## src/rtl/scan_pkg.sv

```systemverilog
// Shared types and helpers for the scan_sequencer channel scanner.
// Channel count, index width, FSM state type and the lowest-set-bit search.
package scan_pkg;

    localparam int NUM_CH = 8;
    localparam int CH_W   = 3;

    typedef enum logic {
        IDLE = 1'b0,
        SCAN = 1'b1
    } state_t;

    // Index of the lowest enabled channel; 0 when the mask is empty.
    function automatic logic [CH_W-1:0] lowest_set(input logic [NUM_CH-1:0] mask);
        logic [CH_W-1:0] r;
        r = '0;
        for (int i = NUM_CH - 1; i >= 0; i--) begin
            if (mask[i]) begin
                r = CH_W'(i);
            end
        end
        return r;
    endfunction

    function automatic logic [NUM_CH-1:0] ch_onehot(input logic [CH_W-1:0] ch);
        return NUM_CH'(1) << ch;
    endfunction

endpackage

```

## src/rtl/scan_next_ch.sv

```systemverilog
// Combinational next-channel search over the latched enable mask.
// Returns the next higher enabled index, or the lowest one with wrap set.
module scan_next_ch
    import scan_pkg::*;
(
    input  logic [NUM_CH-1:0] mask,
    input  logic [CH_W-1:0]   cur,
    output logic [CH_W-1:0]   nxt,
    output logic              wrap
);

    // Descending loop so the closest higher channel is the last one written.
    always_comb begin
        nxt  = lowest_set(mask);
        wrap = 1'b1;
        for (int i = NUM_CH - 1; i >= 0; i--) begin
            if (mask[i] && (i > int'(cur))) begin
                nxt  = CH_W'(i);
                wrap = 1'b0;
            end
        end
    end

endmodule

```

## src/rtl/scan_sequencer.sv

```systemverilog
// Sequential channel scanner producing the 3-bit select for a 3-to-8 decoder.
// Define SCAN_SEQUENCER_ONEHOT_EN to add a registered onehot[7:0] output.
module scan_sequencer
    import scan_pkg::*;
#(
    parameter int DWELL_W = 8
) (
    input  logic               clk,
    input  logic               rst_n,
    input  logic               start,
    input  logic               stop,
    input  logic               mode_cont,
    input  logic [DWELL_W-1:0] dwell,
    input  logic [NUM_CH-1:0]  ch_mask,
    output logic [CH_W-1:0]    sel,
    output logic               sel_valid,
    output logic               busy,
    output logic               done,
    output logic               scan_wrap
`ifdef SCAN_SEQUENCER_ONEHOT_EN
    ,
    output logic [NUM_CH-1:0]  onehot
`endif
);

    state_t             state;
    logic [DWELL_W-1:0] cnt;
    logic [DWELL_W-1:0] dwell_q;
    logic [NUM_CH-1:0]  mask_q;
    logic               mode_q;
    logic [CH_W-1:0]    next_sel;
    logic               next_wrap;
    logic [CH_W-1:0]    first_sel;

    assign first_sel = lowest_set(ch_mask);

    scan_next_ch u_next_ch (
        .mask (mask_q),
        .cur  (sel),
        .nxt  (next_sel),
        .wrap (next_wrap)
    );

    // Stop outranks both a pending start in IDLE and a same-cycle advance in SCAN.
    always_ff @(posedge clk or negedge rst_n) begin
        if (!rst_n) begin
            state     <= IDLE;
            sel       <= '0;
            sel_valid <= 1'b0;
            busy      <= 1'b0;
            done      <= 1'b0;
            scan_wrap <= 1'b0;
            cnt       <= '0;
            dwell_q   <= '0;
            mask_q    <= '0;
            mode_q    <= 1'b0;
`ifdef SCAN_SEQUENCER_ONEHOT_EN
            onehot    <= '0;
`endif
        end else begin
            done      <= 1'b0;
            scan_wrap <= 1'b0;
            case (state)
                IDLE: begin
                    if (start && !stop) begin
                        if (ch_mask != '0) begin
                            state     <= SCAN;
                            mask_q    <= ch_mask;
                            dwell_q   <= dwell;
                            mode_q    <= mode_cont;
                            sel       <= first_sel;
                            sel_valid <= 1'b1;
                            busy      <= 1'b1;
                            cnt       <= dwell;
`ifdef SCAN_SEQUENCER_ONEHOT_EN
                            onehot    <= ch_onehot(first_sel);
`endif
                        end else begin
                            done <= 1'b1;
                        end
                    end
                end
                SCAN: begin
                    if (stop) begin
                        state     <= IDLE;
                        sel_valid <= 1'b0;
                        busy      <= 1'b0;
`ifdef SCAN_SEQUENCER_ONEHOT_EN
                        onehot    <= '0;
`endif
                    end else if (cnt != '0) begin
                        cnt <= cnt - DWELL_W'(1);
                    end else if (!next_wrap || mode_q) begin
                        // Zero-bubble advance; a continuous lap restart flags the wrap.
                        sel       <= next_sel;
                        cnt       <= dwell_q;
                        scan_wrap <= next_wrap;
`ifdef SCAN_SEQUENCER_ONEHOT_EN
                        onehot    <= ch_onehot(next_sel);
`endif
                    end else begin
                        state     <= IDLE;
                        sel_valid <= 1'b0;
                        busy      <= 1'b0;
                        done      <= 1'b1;
                        scan_wrap <= 1'b1;
`ifdef SCAN_SEQUENCER_ONEHOT_EN
                        onehot    <= '0;
`endif
                    end
                end
                default: state <= IDLE;
            endcase
        end
    end

endmodule

```

## config.mk

```make
export PLATFORM = ihp-sg13g2
export DESIGN_NAME = scan_sequencer
export DESIGN_NICKNAME = d
export VERILOG_FILES = /design/src/rtl/scan_pkg.sv /design/src/rtl/scan_next_ch.sv /design/src/rtl/scan_sequencer.sv
export SDC_FILE = /design/constraint.sdc
export NUM_CORES = 1
export LEC_CHECK = 0
export ABC_AREA = 1
export BUFFER_PORTS_ARGS = -buffer_cell sg13g2_buf_2
export CORE_MARGIN = 24
export CORE_UTILIZATION = 57
export CTS_CLUSTER_SIZE = 7
export DETAILED_ROUTE_END_ITERATION = 8
export GPL_TIMING_DRIVEN = 0
export PLACE_DENSITY = 0.83
export RECOVER_POWER = 100
export SLEW_MARGIN = 0
export SYNTH_ARGS = -nofsm -noshare
export SYNTH_HDL_FRONTEND = slang
export SYNTH_SLANG_ARGS = --single-unit
```

## constraint.sdc

```tcl
create_clock -name clk -period 1.4 [get_ports clk]
set_input_delay 0 -clock clk [delete_from_list [all_inputs] [get_ports clk]]
set_output_delay 0 -clock clk [all_outputs]
set_load 0.05 [all_outputs]
```

==> results of run 1 <==
[per-stage QoR]
step | setup TNS (ns) | hold slack, ns | utilization [%] | setup slack [ns]
floorplan | 0 | 0.0587 | - | 0.0609
global placement | -0.478 | 0.159 | 64.7 | -0.0850
detailed placement | -2.17 | 0.166 | 66.2 | -0.280
CTS | 0 | 0.00667 | 76.6 | 0.00617
global route | -1.87 | -0.0000825 | 79.8 | -0.180
finish | -0.595 | 0.0132 | 79.8 | -0.105
[cell families after synthesis]
logic type	Yosys count	share of synthesized area, %
buffers and inverters	42	8.14
DFF	32	48.5
AOI/OAI and AO/OA	51	15.0
xor gates and xnor gates	2	0.898
and+or+nand+nor	92	23.5
muxes	7	3.93
[worst paths after layout]
kind	start	to	slack, ns	depth (start not counted)
max	cnt[0]$_DFFE_PN0P_	cnt[4]$_DFFE_PN0P_	-0.10	13
min	ch_mask[4]	mask_q[4]$_DFFE_PN0P_	0.01	3
max reg2reg	cnt[0]$_DFFE_PN0P_	cnt[4]$_DFFE_PN0P_	-0.10	13
min reg2reg	dwell_q[7]$_DFFE_PN0P_	dwell_q[7]$_DFFE_PN0P_	0.30	2
max in group asynchronous	rst_n	mask_q[3]$_DFFE_PN0P_	0.90	3
min in group asynchronous	rst_n	dwell_q[5]$_DFFE_PN0P_	0.11	2
[where the power goes]
part           switching (mW)  internal, mW
logic                   0.375         0.271
registers              0.0927          1.46
clock network           0.234         0.291
total                   0.702          2.02
[flip-flops by register name, summed over array words and instances, names as in the netlist, 3 cells and up]
signal / count
dwell_q: 8
cnt: 8
mask_q: 8
sel: 3
[layer usage]
layer | vias to the layer above | global-route usage [%]
Metal3 | 82 | 9.78
Metal2 | 867 | 14.4
Metal5 | - | 0
Metal1 | 955 | -
Metal4 | 0 | 0.0903
[area by class of cell]
cell class / count / area, um2 / share of cell area, %
Multi-Input combinational cell: 152 / 1440 / 33.4
Inverter: 36 / 209 / 4.86
Buffer: 6 / 59.9 / 1.39
Timing Repair Buffer: 84 / 829 / 19.3
Sequential cell: 32 / 1580 / 36.8
Clock buffer: 16 / 181 / 4.23
[placed cells by master, fill, tap and decap left out]
cell,n
nand3_1,6
nor3_1,5
dfrbpq_1,26
and2_1,1
nor2_2,8
mux2_1,7
nor4_1,1
a22oi_1,8
dfrbpq_2,6
a221oi_1,1
nor2b_1,2
buf_8,3
a21o_1,1
nor3_2,1
nand2b_1,5
nand2_2,7
a21oi_1,19
buf_2,19
dlygate4sd3_1,16
buf_4,10
inv_1,29
nand4_1,2
and2_2,1
xnor2_1,2
o21ai_1,22
nand3b_1,1
buf_1,58
nor2_1,13
nand2b_2,1
nand2_1,38
inv_2,7
[worst min-delay path, delay by kind of cell]
family / cells / cell delay (ns)
buf+inv: 2 / 0.12
compound gates: 1 / 0.07
[Yosys cell counts (5+ instances only)]
cell and count:
a21oi_1 19, a22oi_1 8, buf_1 5, dfrbpq_1 32, inv_1 32, mux2_1 7
nand2_1 44, nand2b_1 5, nand3_1 6, nor2_1 16, nor2_2 5, nor3_1 5
o21ai_1 22
[repair_timing]
item,CTS,global route
pin swaps,9,11
endpoints found under the setup margin,11,14
setup buffers,12,18
hold buffers,16,0
gates resized for setup,9,14
endpoints found under the hold margin,17,0
==> reports/metrics.csv, run 1 <==
metric,value,unit
outcome,"finished, violations left",
violated checks,setup timing,
Metal4 wire length,380,um
CP required,1.49,ns
placed standard-cell area,3560,um2
Fin. Hold Viols,0,
Buf/Inv on CP,2,
Slowest cell on crit path,dfrbpq_2,
final worst path period share,107,%
pins over their fanout limit,0,
area delta synth->final,32.8,%
critical path cell sequence,nor2_2 > nand3_1 > nand2b_2 > nor2_2 > nand2_2 > nor2_2 > buf_1 > nand2_1 > inv_2 > nand2_1 > nand3_1 > nand2_1 > o21ai_1,
Num CTS Buffers,9,
RSZ-0062 raised after global routing,yes,
Worst-Skew Late Latency,0.22,ns
vias per inst,5.84,
area of the core,5380,um2
maximum clock frequency,665,MHz
DP Cell Count,264,
routed len/inst,22.6,um
syn_area_per_cell,14.3,um2
initial antenna violation count,0,
number of global-route vias before repair,1734,
IR Drop Worst-Case VDD,5.45,mV
Post-Syn Area,3230,um2
cell area after layout,4290,um2
Max-slew headroom,90.4,%
cell taking the most area after synthesis,dfrbpq_1,
DRC viols,0,
Via Count,1904,
CTS tree,built,
Slew @ Worst Pin,0.242,ns
grt ovf,0,
Max Buffers Root-to-Sink,2,
total power,2.73,mW
pin count of the biggest net entering global routing,9,
global-route wire length before repair,10400,um
share of cells above drive strength 1,19.3,%
# Taps,0,
Synth Instances,226,
top sig layer,Metal4,
Synth cell types,26,
synth top area cells,"dfrbpq_1, nand2_1, o21ai_1, inv_1, a21oi_1",
Site Rows,19,
clk root buf,buf_4,
Final WS setup,-0.105,ns
total track usage,5.94,%
gpl congestion,0.500,
die width,123,um
total wire length,7360,um
overall die area,15200,um2
Most used DFF post-synth,dfrbpq_1,
fin crit period,1.50,ns
Top Ports,28,
Top delay family on crit path,simple AND/OR/NAND/NOR gates,
Worst path max stage delay,0.20,ns
Setup Crit Path Kind,reg -> reg,
diodes inserted,0,
clk_skew,0.0115,ns
P per Cell Area,635,nW/um2
# nets final,342,
max_cap viols,0,
post-DP HPWL,4530,um
Clock transition at path regs,0.04,ns
Setup-failing EPs final,10,
total length of routed Metal3 wires,3190,um
DRT Pass-1 Iters,4,
WL Metal2,3800,um
port bufs,27,
Initial Util,60.1,%
Hold Path Class,in -> reg,
post-route insts no fill,326,
DRT iter0 DRCs,132,
Seq cells post-synth,32,
Leakage,100,nW
number of warnings issued by yosys,1,
post-synthesis sequential area ratio,48.5,%
maximum fanout along the worst path,5,
CTS H-tree lvls,3,
"antenna viol nets, final",0,
"Net Count, Synth",247,
clk sinks,32,
Critical Path Sink Type,register,
post-synth top area share,48.5,%
data arrival at the endpoint of the critical path,1.59,ns
max-slew violation count,0,
Startpoint Class,register,
Die Ht,123,um
Fillers,221,
No activity file was read; power rests on OpenSTA's default activity.
==> inputs of run 2 (changes only) <==
Settings changed: CORE_UTILIZATION 57 to 40, PLACE_DENSITY 0.83 to 0.62, REMOVE_ABC_BUFFERS set to 1.
==> run 2 against run 1 <==
Net effect: the flow still finishes with violations (setup timing); first-iteration DRC count down 42%; via count down 1.3%; maximum frequency up 6.0%; non-clock buffer count up 6; utilization down 24 points; clock-buffer cell count down 7; wire length down 0.87%; cell count down 0.31%; power down 3.5%; clock power down 14%; sequential cell count unchanged; largest cell class unchanged; largest power group unchanged.
==> reports/metrics.csv, run 2 (same netlist as run 1, synthesis figures left out) <==
metric,value,unit
outcome,"finished, violations left",
violated checks,setup timing,
top flop regs,"cnt (8), dwell_q (8), mask_q (8)",
number of global-route vias before repair,1847,
most frequent cells in the layout,"buf_1, nand2_1, inv_1",
RSZ-0062 raised after global routing,yes,
share of cells above drive strength 1,22.5,%
maximum fanout along the worst path,5,
final worst path period share,101,%
Max-slew headroom,90.1,%
Setup Crit Path Kind,reg -> reg,
max-slew violation count,0,
initial antenna violation count,0,
gpl congestion,0.494,
Setup-failing EPs final,3,
Fin. Hold Viols,0,
clk root buf,buf_4,
total wire length,7300,um
CP required,1.50,ns
grt ovf,0,
Startpoint Class,register,
diodes inserted,0,
Critical Path Sink Type,register,
total track usage,5.26,%
global-route wire length before repair,11200,um
die width,138,um
Slew @ Worst Pin,0.247,ns
area of the core,7800,um2
DRT Pass-1 Iters,4,
post-DP HPWL,4600,um
pins over their fanout limit,0,
"antenna viol nets, final",0,
overall die area,19000,um2
Num CTS Buffers,9,
Worst-Skew Late Latency,0.22,ns
max_cap viols,0,
clk_skew,0.00454,ns
Leakage,245,nW
pin count of the biggest net entering global routing,9,
Initial Util,41.4,%
Die Ht,138,um
DRC viols,0,
total power,2.63,mW
data arrival at the endpoint of the critical path,1.52,ns
Top Ports,28,
port bufs,27,
register-to-register setup slack,-0.02,ns
Final WS setup,-0.0195,ns
# nets final,348,
fin util,56.2,%
routed len/inst,22.5,um
IR Drop Worst-Case VDD,4.83,mV
DP Cell Count,261,
Site Rows,23,
vias per inst,5.78,
Clock transition at path regs,0.04,ns
DRT iter0 DRCs,76,
area delta synth->final,35.8,%
Max Buffers Root-to-Sink,2,
Hold Path Class,in -> reg,
cell area after layout,4390,um2
post-route insts no fill,325,
Via Count,1880,
P per Cell Area,600,nW/um2
CTS tree,built,
fin crit period,1.42,ns
# Taps,0,
maximum clock frequency,704,MHz
clk sinks,32,
"most common cell after layout, fill and taps aside",buf_1,
placed standard-cell area,3520,um2
CTS H-tree lvls,3,
==> run 2: cell count changes in the layout (fill, tap and decap cells not counted), sizes merged <==
cell,before,now
buf,90,87
dlygate4sd3,16,18
==> run 2: cell type report <==
| type | count | area, um2 |
|---|---|---|
| clock buffers | 9 | 131 |
| fillers | 422 | 3420 |
| inverters | 36 | 216 |
| multi-input cells | 152 | 1460 |
| flip-flops and latches | 32 | 1580 |
| repair buffers | 96 | 1010 |
==> run 2: final timing paths <==
check,from,endpoint,cells after the start
setup / recovery,cnt[0]$_DFFE_PN0P_,cnt[3]$_DFFE_PN0P_,13
hold / removal,ch_mask[1],mask_q[1]$_DFFE_PN0P_,3
setup reg to reg,cnt[0]$_DFFE_PN0P_,cnt[3]$_DFFE_PN0P_,13
hold reg to reg,dwell_q[7]$_DFFE_PN0P_,dwell_q[7]$_DFFE_PN0P_,2
max in group asynchronous,rst_n,cnt[3]$_DFFE_PN0P_,3
min in group asynchronous,rst_n,sel[2]$_DFFE_PN0P_,2
==> run 2: repair_timing <==
action | CTS | global route
resized for setup | 12 | 31
pin swaps | 8 | 16
setup buffers | 35 | 8
setup endpoints to repair | 12 | 28
hold endpoints to repair | 21 | 0
hold buffers | 18 | 0
==> run 2: routing by layer <==
layer   vias to the layer above  GRT usage [%]  routed length (um)
Metal5                        -              0                  16
Metal4                        2              0                 264
Metal3                       66           8.18                3100
Metal2                      853           13.5                3920
Metal1                      959              -                   -
==> run 2: through the flow <==
stage	hold WS, ns	setup TNS, ns	setup slack [ns]
floorplan	0.0587	-0.466	-0.0790
global placement	0.162	-1.99	-0.151
detailed placement	0.165	-1.42	-0.213
CTS	0.00437	0	0.00292
global route	0.00479	-1.06	-0.125
finish	0.00821	-0.0388	-0.0195
==> run 2: worst max-delay path: stages (launching register included) <==
cell	delay [ns]
dfrbpq_2	0.19
nor2_2	0.06
nand3_1	0.11
nand2b_2	0.16
nor2_2	0.08
nand2_2	0.06
nor2_2	0.13
buf_1	0.11
buf_1	0.07
buf_1	0.06
buf_1	0.08
inv_2	0.04
o21ai_1	0.10
a22oi_1	0.06
==> run 2: power breakdown <==
group	switching, mW	internal (mW)	total (mW)
logic	0.359	0.271	0.630
registers	0.0847	1.46	1.55
clock network	0.220	0.235	0.454
==> inputs of run 3 (changes only) <==
Settings changed: CORE_ASPECT_RATIO set to 0.75.
==> run 3 against run 2 <==
Net effect: via count down 7.1%; register-to-register slack about the same; non-clock buffer count down 7; the flow still finishes with violations (setup timing); sequential cell count unchanged; sequential share of layout area up 0.83 points; clock power down 2%; critical path depth down 1; cell count down 2.2%.
==> reports/metrics.csv, run 3 (same netlist as run 1, synthesis figures left out) <==
metric,value,unit
outcome,"finished, violations left",
violated checks,setup timing,
total track usage,5.31,%
switch share,24.7,%
Fillers,415,
max_cap viols,0,
final worst path period share,102,%
Final WS setup,-0.0321,ns
Reg power frac,59.5,%
CTS tree,built,
Max-slew headroom,90.3,%
Via Count,1746,
area of the core,7450,um2
CP required,1.49,ns
grt ovf,0,
Fin. Hold Viols,0,
total power,2.59,mW
Gate power share,23.2,%
data arrival at the endpoint of the critical path,1.53,ns
Slew @ Worst Pin,0.243,ns
vias per inst,5.49,
Setup-failing EPs final,4,
P per Cell Area,605,nW/um2
Critical Path Sink Type,register,
initial antenna violation count,0,
DRC viols,0,
die width,152,um
Startpoint Class,register,
"antenna viol nets, final",0,
maximum fanout along the worst path,4,
Leakage,225,nW
Internal,1.95,mW
fin crit period,1.43,ns
Worst-Skew Late Latency,0.23,ns
Num CTS Buffers,9,
diodes inserted,0,
clk_skew,0.00935,ns
Clock transition at path regs,0.04,ns
top flop regs,"cnt (8), dwell_q (8), mask_q (8)",
WL Metal2,3640,um
# Taps,0,
Hold Path Class,in -> reg,
number of global-route vias before repair,1786,
most frequent cells in the layout,"buf_1, nand2_1, inv_1",
fin util,57.5,%
port bufs,27,
DRT Pass-1 Iters,4,
Max Buffers Root-to-Sink,2,
global-route wire length before repair,11300,um
area delta synth->final,32.6,%
CTS H-tree lvls,3,
Net Switching,0.640,mW
total wire length,7090,um
Initial Util,43.4,%
Die Ht,126,um
pins over their fanout limit,0,
post-DP HPWL,4940,um
IR Drop Worst-Case VDD,17.1,mV
maximum clock frequency,698,MHz
clk root buf,buf_4,
routed len/inst,22.3,um
Site Rows,19,
Place WS,-0.261,ns
# nets final,341,
total length of routed Metal3 wires,3340,um
overall die area,19100,um2
gpl congestion,0.495,
clk sinks,32,
share of cells above drive strength 1,19.5,%
pin count of the biggest net entering global routing,9,
Setup Crit Path Kind,reg -> reg,
DRT iter0 DRCs,130,
RSZ-0062 raised after global routing,yes,
clock share of power,17.3,%
"most common cell after layout, fill and taps aside",buf_1,
max-slew violation count,0,
Metal4 wire length,110,um
Top Ports,28,
## run 3: cell type report
| type | instances | area [um2] | area share [%] |
|---|---|---|---|
| Sequential cell | 32 | 1580 | 36.8 |
| Multi-Input combinational cell | 152 | 1430 | 33.3 |
| Timing Repair Buffer | 89 | 931 | 21.7 |
| Inverter | 36 | 218 | 5.08 |
| Clock buffer | 9 | 131 | 3.05 |
## run 3: final timing paths
path                                              from                      to  slack [ns]  depth (start not counted)
max in group asynchronous                        rst_n  dwell_q[6]$_DFFE_PN0P_        0.69                          4
worst max-delay path                cnt[1]$_DFFE_PN0P_      cnt[1]$_DFFE_PN0P_       -0.03                         12
worst min register to register  dwell_q[7]$_DFFE_PN0P_  dwell_q[7]$_DFFE_PN0P_        0.30                          2
min in group asynchronous                        rst_n     scan_wrap$_DFF_PN0_        0.15                          2
worst min-delay path                        ch_mask[1]   mask_q[1]$_DFFE_PN0P_        0.02                          3
worst max register to register      cnt[1]$_DFFE_PN0P_      cnt[1]$_DFFE_PN0P_       -0.03                         12
## run 3: metrics by stage
stage	instance area, um2	setup TNS (ns)	hold slack [ns]	std cells
after CTS	4190	0	0.00996	314
final	4280	-0.0534	0.0205	318
after global routing	4280	-1.37	0.0120	318
after detailed placement	3520	-2.77	0.171	261
after floorplan	3170	-0.466	0.0587	220
after global placement	3420	-2.86	0.163	247
## run 3: what timing repair did
action,4_1_cts,5_1_grt
setup buffers,28,9
cloned,0,0
hold buffers,18,0
endpoints found under the setup margin,21,13
pin swaps,5,8
resized for setup,13,14
endpoints found under the hold margin,21,0
## run 3: critical path, stage by stage (launching register included)
cell,delay [ns]
dfrbpq_2,0.20
nor2_2,0.06
nand3_1,0.13
nand2b_2,0.16
nor2_2,0.07
nand2_2,0.07
nor2_2,0.10
nor2_2,0.07
buf_1,0.08
buf_1,0.06
buf_1,0.06
a221oi_1,0.14
a21oi_1,0.09
## run 3: power groups by stage
stage,sequential (mW),clock (mW),combinational (mW)
after floorplan,1.59,0,0.303
after global placement,1.55,0,0.493
after detailed placement,1.55,0,0.507
after CTS,1.54,0.459,0.569
after global routing,1.56,0.500,0.674
final,1.54,0.447,0.602
## run 3: layer usage
layer	up-vias	GRT usage [%]	part of all wire, %
Metal5	-	0	0
Metal4	0	0	1.6
Metal3	26	8.95	47
Metal2	772	12.7	51
Metal1	948	-	-
